**src/rtl/zx_pixel_fetch.sv**
```systemverilog
// ZX Spectrum screen fetcher with ping-pong line buffer and 2x RGB444 renderer.
// Define ZX_FLASH_EN to build the frame counter and attribute flash swap.
module zx_pixel_fetch #(
    parameter logic [15:0] BASE     = 16'h4000,
    parameter int          V_TOTAL  = 525,
    parameter int          ACTIVE_W = 512,
    parameter int          ACTIVE_H = 384
) (
    input  logic        clk,
    input  logic        reset,
    input  logic        pix_en,
    input  logic [9:0]  hpos,
    input  logic [9:0]  vpos,
    input  logic        display_on,
    input  logic [2:0]  border,
    output logic        mem_req,
    output logic [15:0] mem_addr,
    input  logic        mem_ack,
    input  logic [7:0]  mem_data,
    output logic [3:0]  red,
    output logic [3:0]  green,
    output logic [3:0]  blue,
    output logic        underrun
);

    typedef enum logic [1:0] {
        IDLE = 2'd0,
        BMP  = 2'd1,
        ATTR = 2'd2
    } state_t;

    localparam logic [9:0] V_LAST  = 10'(V_TOTAL - 1);
    localparam logic [9:0] V_FILL  = 10'd382;
    localparam logic [9:0] W_PAPER = 10'(ACTIVE_W);
    localparam logic [9:0] H_PAPER = 10'(ACTIVE_H);
    localparam logic [15:0] ATTR_BASE = BASE + 16'd6144;

    state_t     state;
    state_t     state_nx;
    logic [4:0] col;
    logic [4:0] col_nx;
    logic [7:0] row;
    logic [7:0] row_nx;
    logic       gap;
    logic       gap_nx;
    logic       underrun_nx;
    logic       wr_en;

    logic       trig_top;
    logic       trig_row;
    logic       trigger;
    logic [7:0] trig_sel;

    logic [7:0] bmp_buf  [64];
    logic [7:0] attr_buf [64];

    // Row r+1 is fetched while row r is on its second VGA line.
    assign trig_top = pix_en && (hpos == 10'd0) && (vpos == V_LAST);
    assign trig_row = pix_en && (hpos == 10'd0) && vpos[0] && (vpos < V_FILL);
    assign trigger  = trig_top || trig_row;
    assign trig_sel = trig_top ? 8'd0 : vpos[8:1] + 8'd1;

    always_ff @(posedge clk or posedge reset) begin
        if (reset) begin
            state    <= IDLE;
            col      <= 5'd0;
            row      <= 8'd0;
            gap      <= 1'b0;
            underrun <= 1'b0;
        end else begin
            state    <= state_nx;
            col      <= col_nx;
            row      <= row_nx;
            gap      <= gap_nx;
            underrun <= underrun_nx;
        end
    end

    always_comb begin
        state_nx    = state;
        col_nx      = col;
        row_nx      = row;
        gap_nx      = gap;
        underrun_nx = underrun;
        wr_en       = 1'b0;
        if (trigger) begin
            if (state != IDLE) begin
                underrun_nx = 1'b1;
            end
            state_nx = BMP;
            col_nx   = 5'd0;
            row_nx   = trig_sel;
            gap_nx   = 1'b1;
        end else if (state != IDLE) begin
            if (gap) begin
                gap_nx = 1'b0;
            end else if (mem_ack) begin
                wr_en  = 1'b1;
                gap_nx = 1'b1;
                unique case (state)
                    BMP: state_nx = ATTR;
                    ATTR: begin
                        if (col == 5'd31) begin
                            state_nx = IDLE;
                        end else begin
                            state_nx = BMP;
                            col_nx   = col + 5'd1;
                        end
                    end
                    default: state_nx = IDLE;
                endcase
            end
        end
    end

    // The gap cycle after every ack forces mem_req low between requests.
    always_comb begin
        mem_req  = (state != IDLE) && !gap;
        mem_addr = 16'd0;
        unique case (state)
            BMP:  mem_addr = BASE + 16'({row[7:6], row[2:0], row[5:3], col});
            ATTR: mem_addr = ATTR_BASE + 16'({row[7:3], col});
            default: mem_addr = 16'd0;
        endcase
    end

    always_ff @(posedge clk) begin
        if (wr_en) begin
            if (state == BMP) begin
                bmp_buf[{row[0], col}] <= mem_data;
            end else begin
                attr_buf[{row[0], col}] <= mem_data;
            end
        end
    end

    logic       paper_area;
    logic [5:0] rd_idx;
    logic [7:0] bmp_byte;
    logic [7:0] attr_byte;
    logic       pix;
    logic       flash_swap;
    logic [2:0] colour;
    logic       bright;

    assign paper_area = (hpos < W_PAPER) && (vpos < H_PAPER);
    assign rd_idx     = {vpos[1], hpos[8:4]};
    assign bmp_byte   = bmp_buf[rd_idx];
    assign attr_byte  = attr_buf[rd_idx];
    assign pix        = bmp_byte[~hpos[3:1]];

`ifdef ZX_FLASH_EN
    logic [4:0] frame_cnt;

    always_ff @(posedge clk or posedge reset) begin
        if (reset) begin
            frame_cnt <= 5'd0;
        end else if (pix_en && (hpos == 10'd0) && (vpos == 10'd0)) begin
            frame_cnt <= frame_cnt + 5'd1;
        end
    end

    assign flash_swap = attr_byte[7] & frame_cnt[4];
`else
    logic unused_flash;

    assign unused_flash = attr_byte[7];
    assign flash_swap   = 1'b0;
`endif

    always_comb begin
        colour = 3'd0;
        bright = 1'b0;
        if (display_on) begin
            if (paper_area) begin
                colour = (pix ^ flash_swap) ? attr_byte[2:0] : attr_byte[5:3];
                bright = attr_byte[6];
            end else begin
                colour = border;
            end
        end
    end

    function automatic logic [3:0] chan(input logic on, input logic br);
        return on ? (br ? 4'hF : 4'hA) : 4'h0;
    endfunction

    always_ff @(posedge clk or posedge reset) begin
        if (reset) begin
            red   <= 4'h0;
            green <= 4'h0;
            blue  <= 4'h0;
        end else if (pix_en) begin
            red   <= chan(colour[1], bright);
            green <= chan(colour[2], bright);
            blue  <= chan(colour[0], bright);
        end
    end

endmodule

```
**config.mk**
```make
export PLATFORM = asap7
export DESIGN_NAME = zx_pixel_fetch
export DESIGN_NICKNAME = d
export VERILOG_FILES = /design/src/rtl/zx_pixel_fetch.sv
export SDC_FILE = /design/constraint.sdc
export NUM_CORES = 1
export LEC_CHECK = 0
export BUFFER_PORTS_ARGS = -buffer_cell BUFx2_ASAP7_75t_R
export CAP_MARGIN = 20
export CORE_ASPECT_RATIO = 1.25
export CORE_MARGIN = 1.5
export CORE_UTILIZATION = 35
export CORNER = WC
export DETAILED_ROUTE_END_ITERATION = 10
export PLACE_DENSITY = 0.63
export SYNTH_ARGS = -nofsm -noshare
export SYNTH_HDL_FRONTEND = slang
export SYNTH_SLANG_ARGS = --single-unit
```
**constraint.sdc**
```tcl
# times in ps, capacitances in fF
create_clock -name clk -period 1730 [get_ports clk]
set_clock_uncertainty 20 [all_clocks]
set_input_delay 173 -clock clk [delete_from_list [all_inputs] [get_ports clk]]
set_output_delay 173 -clock clk [all_outputs]
set_load 3 [all_outputs]
```
# Word-level counts from Yosys, hierarchy flattened
# Memories as Yosys holds them, arrays and structs flattened.
# Cells that the tools add are included.
[word_totals] n_memories=2 rom_bits=0 out_inout_bits=30 elab_cells=78 ramBits=1024 regBits=29 in_bits=36 latch_bits=0
[op_classes] addsub=4 bitwise=1 mux=37 div_mod_pow=0 eq_ne=6 n_shift=0 order_cmp=4 n_reduce_logical=16 n_mul=0
[memory_table] memory="attr_buf" depth=64 width=8 rd=1 rd_clocked_by_memory_dff=0 wr=1 line_no="55" text="logic [7:0] attr_buf [64];"
[memory_table] memory="bmp_buf" depth=64 width=8 rd=1 rd_clocked_by_memory_dff=0 wr=1 line_no="54" text="logic [7:0] bmp_buf [64];"
[ops] cell="$pmux 16 s2" n=1
[ops] cell="$mux 5" n=6
[ops] cell="$lt 10x9->1 const B" n=2
[ops] cell="$add 15x10->16 const A" n=1
[ops] cell="$add 15x13->16 const A" n=1
[ops] cell="$mux 1" n=16
[ops] cell="$mux 3" n=4
[ops] cell="$mux 4" n=3
[ops] cell="$eq 10x10->1 const B" n=1
[ops] cell="$logic_not 10->1" n=1
[ops] cell="$lt 10x10->1 const B" n=1
[ops] cell="$add 8x1->8 const B" n=1
[ops] cell="$mux 2" n=4
[ops] cell="$mux 8" n=1
[ops] cell="$reduce_bool 2->1" n=4
[ops] cell="$logic_and 1x1->1" n=6
[ops] cell="$add 5x1->5 const B" n=1
[ops] cell="$eq 5x5->1 const B" n=1
[ops] cell="$reduce_and 5->1" n=1
[ops] cell="$lt 3x4->1 const B" n=1
[ops] cell="$ne 2x2->1 const B" n=2
[ops] cell="$pmux 2 s2" n=1
[ops] cell="$bmux 1 s3" n=1
[ops] cell="$not 3->3" n=1
[ops] cell="6 further kinds" n=6

# Logic depth before layout (Yosys ltp)
# Gate-level depths: netlist of the first run.
[depth] ltp_word=8 mapped_depth=15 ltp_nobuf=10

# Worst setup path before layout of the first run
# Ideal clock, no wire load.
[synth_path] kind="input to register" startpoint="in vpos[2]" endpoint="mem bmp_buf[52][5]" stages=14 setup_time_ps=28.3 required_ps=1681.7 slack_ps=935.7 path_buffers=4 arrival_time_ps=745.9 path_cell_list="AND4x1 > AND3x1 > AND3x1 > OR4x1 > BUFx3 > AND2x4 > AND4x1 > AND4x1 > BUFx3 > BUFx4f > NAND2x1 > BUFx3 > NAND2x1 > OA21x2"
[synth_via] elab_chain_cells=6 elab_cells_between_ends=8 classes_between="order compare (1); eq/ne (1); mux (3); reduce/logical (3)"
[synth_lines] element="start: declaration" line_no="13" text="input logic [9:0] vpos,"
[synth_lines] element="$lt 10x9->1 or $eq 10x10->1 (tied branches)" line_no="59, 58"
[synth_lines] element="$logic_and 1x1->1 (on tied branches)" line_no="59, 58"
[synth_lines] element="$logic_or 1x1->1 *" line_no="60" text="assign trigger = trig_top || trig_row;"
[synth_lines] element="$mux 1 *" line_no="86" text="if (trigger) begin"
[synth_lines] element="$mux 1 *" line_no="128" text="if (wr_en) begin"
[synth_lines] element="$mux 1 (implied by the code) *" line_no="130" text="bmp_buf[{row[0], col}] <= mem_data;"
[synth_lines] element="end: declaration" line_no="54"
# Every way passes the cells marked *; elsewhere a longest branch is shown, timed or not.

# Worst setup path after layout of the first run
[layout_path] startpoint="in hpos[5]" endpoint="reg blue[1]"
[layout_via] elab_chain_cells=7 elab_cells_between_ends=10 classes_between="order compare (1); mux (6); reduce/logical (1); memory (2)"
[layout_lines] element="start: declaration" line_no="12" text="input logic [9:0] hpos,"
[layout_lines] element="$mem_v2 64x8"
[layout_lines] element="$bmux 1 s3" line_no="150" text="assign pix = bmp_byte[~hpos[3:1]];"
[layout_lines] element="$mux 1 (implied by the code)" line_no="150"
[layout_lines] element="$mux 3" line_no="176" text="colour = (pix ^ flash_swap) ? attr_byte[2:0] : attr_byte[5:3];"
[layout_lines] element="$mux 3 *" line_no="175" text="if (paper_area) begin"
[layout_lines] element="$mux 3 *" line_no="174" text="if (display_on) begin"
[layout_lines] element="$mux 4 *" line_no="185" text="return on ? (br ? 4'hF : 4'hA) : 4'h0;"
[layout_lines] element="end signal: assignment" line_no="196" text="blue <= chan(colour[0], bright);"
[layout_lines] element="end: declaration" line_no="22" text="output logic [3:0] blue,"
# Every way passes the cells marked *; elsewhere a longest branch is shown, timed or not. The select of a mux whose other input is x is not followed.
# A chain may end at the register's enable or synchronous reset.

==> flow_metrics.py, run 1 <==
metrics = {
    "layout": {
        "design_area_um2": 701,
        "drive_above_1_share_pct": 22.7,
        "layout.nets": 5186,
        "antenna_cells": 0,
        "area_growth_pct": 3.05,
    },
    "routing": {
        "drt.antenna.violating_nets": 0,
        "dr_wl_m4_um": 1350,
        "first_pass_iters": 5,
        "routed_via_density": 8.28,
        "drc_errors": 0,
        "dr_wl_m3_um": 8730,
        "wl_m2_um": 6260,
        "wl_per_cell_um": 2.96,
        "dr_total_vias": 46800,
        "first_iter_violations": 1101,
        "drt-total-wl_um": 16700,
    },
    "critical_path": {
        "start_kind": "input pin",
        "cpPeakStageDelay_ps": 134,
        "critPathRequiredTime_ps": 1799,
        "critPathKind": "in -> reg",
        "crit_family": "compound AO/OA/AOI/OAI gates",
        "crit_top_cell": "OA211x2",
        "endpoint_kind": "register",
        "worst-endpoint-arrival_ps": 1099,
        "cp_max_fo": 87,
        "path_cells": "BUFx8 -> BUFx5 -> BUFx6f -> OA211x2 -> OR3x1 -> AO33x2 -> OR4x1 -> OA211x2 -> OR2x2 -> OA211x2 -> AOI221x1 -> AO221x1",
        "cp_slowest_cell": "OA211x2",
        "critPathBufInv": 3,
    },
    "synthesis": {
        "synth_cell_types": 43,
        "async_flop_share_pct": 2.34,
        "syn-instance-count": 5427,
        "ys_warn_count": 1,
        "ys_ff_latch": 983,
        "ys.flop_type": "DFFHQNx1",
        "synth_area_um2": 680,
        "yosysSeqAreaShare_pct": 42.5,
        "postSynthAreaPerCell_um2": 0.125,
    },
    "die": {
        "die_height_um": 52.3,
        "num_io_pins": 66,
        "die_width_um": 42.4,
        "start_util_pct": 35.1,
        "die_area_mm2": 0.00222,
        "rows": 182,
        "core_mm2": 0.00193,
    },
    "clocking": {
        "postCtsHoldBufs": 0,
        "numCtsBuffers": 54,
        "postCtsSetupRepairBufs": 0,
        "clkSinkCount": 983,
        "cts_root_buffer": "BUFx16f",
        "clk_latency_ps": 133,
        "cts_tree": "built",
        "cts-resized-gates": 0,
        "clockBufferDepth": 3,
        "htreeDepth": 2,
        "cts.clk_slew.worst_paths_ps": 22,
    },
    "grt": {
        "grt_pass1_wl_um": 24300,
        "grt_pass1_vias": 40200,
        "top_usage_layer": "M2",
        "grt_max_degree": 103,
        "use_m3_pct": 19.4,
        "m4_usage_pct": 1.49,
        "overflow": 0,
        "grtUsagem2_pct": 19.6,
        "grt.total_usage_pct": 8.70,
    },
    "timing": {
        "fin_crit_sh_pct": 59.5,
        "finalWorstSetupSlack_ps": 700,
        "max_slew_margin_pct": -0.491,
        "fmax_mhz": 971,
        "maxSlewViolCount": 8,
        "tightest_slew_ps": 322,
        "fin_crit_ps": 1030,
        "fin_tns_setup_ps": 0,
        "rsz0062_at_grt": "false",
        "hold_viol_final": 0,
        "finalSetupViolCount": 0,
    },
    "placed_design": {
        "placed_cell_area_um2": 669,
        "preCtsSetupSlack_ps": 584,
        "gp_congestion": 0.570,
        "place_hpwl_um": 10200,
        "io_buffers": 63,
    },
    "flow_run": {
        "max_cap_violations": 0,
    },
    "power_and_ir_drop": {
        "ir_drop_mv": 1.08,
        "p_leak_nw": 8890,
        "powerDensity_mw_per_mm2": 1800,
    },
    "min_path": {
        "hold_path_class": "reg -> reg",
    },
    "run_status": {
        "violations": "max-slew violations",
        "status": "finished, violations left",
    },
}
[sequential cells by signal, indices dropped and copies added, names as in the netlist, 2 cells and up]
register and count:
row 8, red 2, green 2, bmp_buf 512
col 5, blue 2, state 2, attr_buf 448
[Yosys cell counts, drive strengths merged (2+ instances only)]
library cell    n  area, um^2
NOR2          663        58.0
AO22            6       0.787
OA33           14        2.04
OR3           126        11.0
AO21          999        87.4
XOR2            3       0.481
AO221          15        2.19
OAI22           5       0.729
AOI221          3       0.612
DFFASRHQN      23        8.72
INV           382        16.8
OA211         388        45.3
AND4           12        1.22
AOI22           9        1.31
NAND2         536        46.9
AOI21          15        1.75
AOI211          9        1.57
OA21          272        27.8
OR2            46        4.02
OA22            2       0.292
OR4            19        1.94
OR5             5       0.583
AO33           11        1.60
AO32            7       0.816
DFFHQN        960         280
OAI21          35        4.08
XNOR2           7        1.12
AND2          190        18.3
BUF           485        36.5
AO222           2       0.350
AND3          173        15.1
[through the flow]
step / instances / hold slack, ps / total power (W) / util, %
floorplan: 5450 / 55.6 / 0.000755 / -
global placement: 5550 / 57.8 / 0.000782 / 34.6
detailed placement: 5550 / 58.7 / 0.000782 / 34.6
CTS: 5652 / 59.0 / 0.00126 / 36.2
global route: 5652 / 60.8 / 0.00129 / 36.2
finish: 5652 / 58.1 / 0.00126 / 36.2
[final cells by class]
class / count / area [um^2]
Fill cell: 8773 / 1230
Multi-Input combinational cell: 3575 / 338
Sequential cell: 983 / 289
Clock buffer: 89 / 29.9
Inverter: 382 / 17.0
Tap cell: 456 / 13.3
Timing Repair Buffer: 129 / 11.3
Clock inverter: 13 / 1.52
Tie cell: 25 / 1.09
[where the power goes]
group | total (W) | internal (W) | leakage (nW) | switching [W]
clock network | 0.000496 | 0.000305 | 678 | 0.000191
registers | 0.000600 | 0.000577 | 3070 | 0.0000206
logic | 0.000165 | 0.0000750 | 5140 | 0.0000849
[layer usage]
layer  vias to the layer above  part of all wire [%]
M1                       17600                     -
M2                       26600                    37
M3                        2386                    52
M4                         223                   8.1
M5                           0                   2.3
M6                           0                     0
M7                           -                     0
[cell usage in the layout, fill, tap and decap left out, drive strengths merged, types with 3 or more instances in the layout]
master	instances
AOI221	3
AO22	6
AND3	173
XNOR2	7
BUF	218
OA21	272
AOI211	9
AOI21	15
OR5	5
OR4	19
AO32	7
OAI21	35
AO221	15
TIEHI	23
AO21	999
AOI22	9
AND2	190
OA211	388
AND4	12
AO33	11
OAI22	5
NAND2	536
XOR2	3
INV	393
NOR2	663
DFFASRHQN	23
OR3	126
OR2	46
OA33	14
DFFHQN	960
[kinds of logic after synthesis]
kind of cell | count (synthesis) | synth area share, %
flip-flops | 983 | 42.5
AND/OR/NAND/NOR | 1771 | 23.1
buffers and inverters | 867 | 7.83
other | 2 | 0.0129
AO/OA/AOI/OAI | 1794 | 26.3
XOR/XNOR | 10 | 0.236
[worst paths after layout]
path                                 from              end  slack, ps  depth (start not counted)
max                               hpos[5]          blue[1]        700                         12
min                        bmp_buf[24][5]   bmp_buf[24][5]         58                          1
max reg2reg                        col[4]  attr_buf[44][6]       1024                          8
min reg2reg                bmp_buf[24][5]   bmp_buf[24][5]         58                          1
max in group asynchronous           reset          blue[1]       1547                          3
min in group asynchronous           reset           row[5]         92                          3
Power figures use the tool's default switching activity.
==> inputs of run 2 (changes only) <==
Settings changed: ABC_AREA set to 1, PLACE_DENSITY 0.63 to 0.65.
Clock period 1730 ps to 910 ps, I/O delays scaled along.
==> flow_metrics.py, run 2 <==
metrics = {
    "synthesis": {
        "yosysSeqAreaShare_pct": 40.8,
        "ys.flop_type": "DFFHQNx1",
        "synth.largest_area_cell": "DFFHQNx1",
        "syn-instance-count": 5468,
        "async_flop_share_pct": 2.34,
        "synth_area_um2": 707,
        "synth_cell_types": 45,
        "yosysTopAreaCellShare_pct": 39.6,
        "synth_area_leaders": "DFFHQNx1, AO21x1, NOR2x1",
        "postSynthAreaPerCell_um2": 0.129,
        "ys_warn_count": 1,
        "synth.most_common_cell": "AO21x1",
        "ys_ff_latch": 983,
        "post_synth_most_frequent_cells": "AO21x1, NOR2x1, DFFHQNx1, BUFx2, NAND2x1",
    },
    "run_status": {
        "violations": "max-slew violations",
        "status": "finished, violations left",
    },
    "layout": {
        "drive_above_1_share_pct": 15.0,
        "area_growth_pct": 2.02,
        "layout.nets": 5242,
        "antenna_cells": 0,
        "mostFrequentLayoutCells": "AO21x1, NOR2x1, DFFHQNx1, NAND2x1, AOI21x1",
        "final_common_cell": "AO21x1",
        "largest_register_ffs": 512,
        "fillers": 8847,
    },
    "critical_path": {
        "cpPeakStageDelay_ps": 95,
        "critPathRequiredTime_ps": 992,
        "path_cells": "BUFx8 -> INVx6 -> AND4x1 -> AND5x1 -> INVx1 -> NOR2x1 -> NOR2x2 -> NAND2x2 -> BUFx6f -> NOR2x2 -> NOR2x1 -> AO21x2",
        "start_kind": "input pin",
        "worst-endpoint-arrival_ps": 873,
        "critPathKind": "in -> reg",
        "endpoint_kind": "register",
        "crit_family": "simple AND/OR/NAND/NOR gates",
        "cp_max_fo": 43,
        "cp_slowest_cell": "NOR2x2",
        "critPathBufInv": 4,
    },
    "routing": {
        "routed_via_density": 7.95,
        "drt.antenna.violating_nets": 0,
        "drt-total-wl_um": 15900,
        "drc_errors": 0,
        "dr_total_vias": 45400,
        "wl_per_cell_um": 2.79,
        "first_pass_iters": 4,
        "first_iter_violations": 784,
    },
    "grt": {
        "overflow": 0,
        "grt_max_degree": 97,
        "grt_pass1_wl_um": 23700,
        "grt.total_usage_pct": 8.11,
        "grt_pass1_vias": 40200,
    },
    "placed_design": {
        "place_hpwl_um": 10200,
        "gp_congestion": 0.571,
        "io_buffers": 63,
        "preCtsSetupSlack_ps": 28.1,
    },
    "timing": {
        "fin_crit_sh_pct": 87.0,
        "maxSlewViolCount": 21,
        "rsz0062_at_grt": "false",
        "fmax_mhz": 1260,
        "finalWorstSetupSlack_ps": 119,
        "hold_viol_final": 0,
        "max_slew_margin_pct": -1.56,
        "fin_tns_setup_ps": 0,
        "finalSetupViolCount": 0,
        "fin_crit_ps": 791,
        "tightest_slew_ps": 325,
    },
    "power_and_ir_drop": {
        "internal_power_w": 0.00160,
        "p_switching_w": 0.000467,
        "ir_drop_mv": 1.65,
        "p_leak_nw": 8460,
        "swShare_pct": 22.5,
        "powerDensity_mw_per_mm2": 2880,
        "power_frac_seq_pct": 48.3,
        "pwr-share-comb_pct": 8.3,
        "pwr-share-clk_pct": 43.4,
    },
    "clocking": {
        "clkSinkCount": 983,
        "htreeDepth": 2,
        "cts_tree": "built",
        "clk_latency_ps": 134,
        "numCtsBuffers": 53,
        "clockBufferDepth": 3,
        "cts-resized-gates": 0,
        "cts_root_buffer": "BUFx16f",
        "cts.clk_slew.worst_paths_ps": 22,
    },
    "die": {
        "core_mm2": 0.00201,
        "num_io_pins": 66,
        "start_util_pct": 35.2,
        "die_width_um": 43.2,
        "die_area_mm2": 0.00230,
        "rows": 185,
        "die_height_um": 53.3,
    },
    "flow_run": {
        "max_cap_violations": 0,
    },
    "min_path": {
        "hold_path_class": "in -> reg",
    },
}
-- run 2: logic make-up (layout without fill, tap and decap cells) --
logic type      Yosys count  count (layout)  share of synthesized area, %
compound gates         2066            2066                          28.7
xor+xnor                  7               7                         0.159
buf+inv                 629             386                          7.02
flops                   983             983                          40.8
other cells               2              25                        0.0124
simple gates           1781            1781                          23.3
-- run 2: layer usage --
layer	track usage, %	routed length (um)	vias to the layer above
M1	-	-	17600
M2	19.0	6240	25500
M3	17.7	8240	2124
M4	1.17	1160	206
M5	1.10	289	0
M6	0	0	0
M7	0	0	-
-- run 2: final timing paths --
check,cells past startpoint,slack (ps),to,startpoint
worst max-delay path,12,119,attr_buf[50][6],hpos[4]
worst min-delay path,4,16,green[2],border[2]
worst max register to register,9,293,bmp_buf[48][2],state[1]
worst min register to register,1,65,row[2],row[2]
max in group asynchronous,4,791,blue[1],reset
min in group asynchronous,4,30,underrun,reset
-- run 2: through the flow --
step	std cells	hold slack, ps	cell area, um^2	total power, W	util (%)
finish	5711	15.7	722	0.00208	36.0
global route	5711	6.02	722	0.00212	36.0
CTS	5711	0.717	722	0.00208	36.0
detailed placement	5611	65.6	692	0.00121	34.5
global placement	5611	65.1	692	0.00121	34.5
floorplan	5491	62.3	708	0.00118	-
-- run 2: cell type report --
cell class	instances	area [um^2]	area share (%)
inverters	153	6.97	0.966
repair buffers	136	12.8	1.77
well taps	463	13.5	1.87
multi-input cells	3854	369	51.1
clock buffers	85	28.2	3.90
flip-flops and latches	983	289	40.0
clock inverters	12	1.53	0.212
tie cells	25	1.09	0.152
-- run 2: power groups by stage --
stage / sequential, W / combinational (W) / clock (W)
floorplan: 0.00103 / 0.000145 / 0
global placement: 0.00103 / 0.000173 / 0
detailed placement: 0.00103 / 0.000173 / 0
CTS: 0.00100 / 0.000173 / 0.000906
global route: 0.00100 / 0.000181 / 0.000937
finish: 0.00100 / 0.000173 / 0.000901
-- run 2: worst register-to-register path: stages, from the launching register on --
cell and delay (ps):
DFFASRHQNx1 114, INVx1 36, NOR2x1 38, INVx1 36, NOR2x1 30, NAND2x2 46
BUFx6f 84, NOR2x2 120, NOR2x1 33, AO21x1 30
-- run 2: what timing repair did --
action,CTS,global route
hold buffers,3,0
setup buffers,0,0
endpoints found under the hold margin,20,0
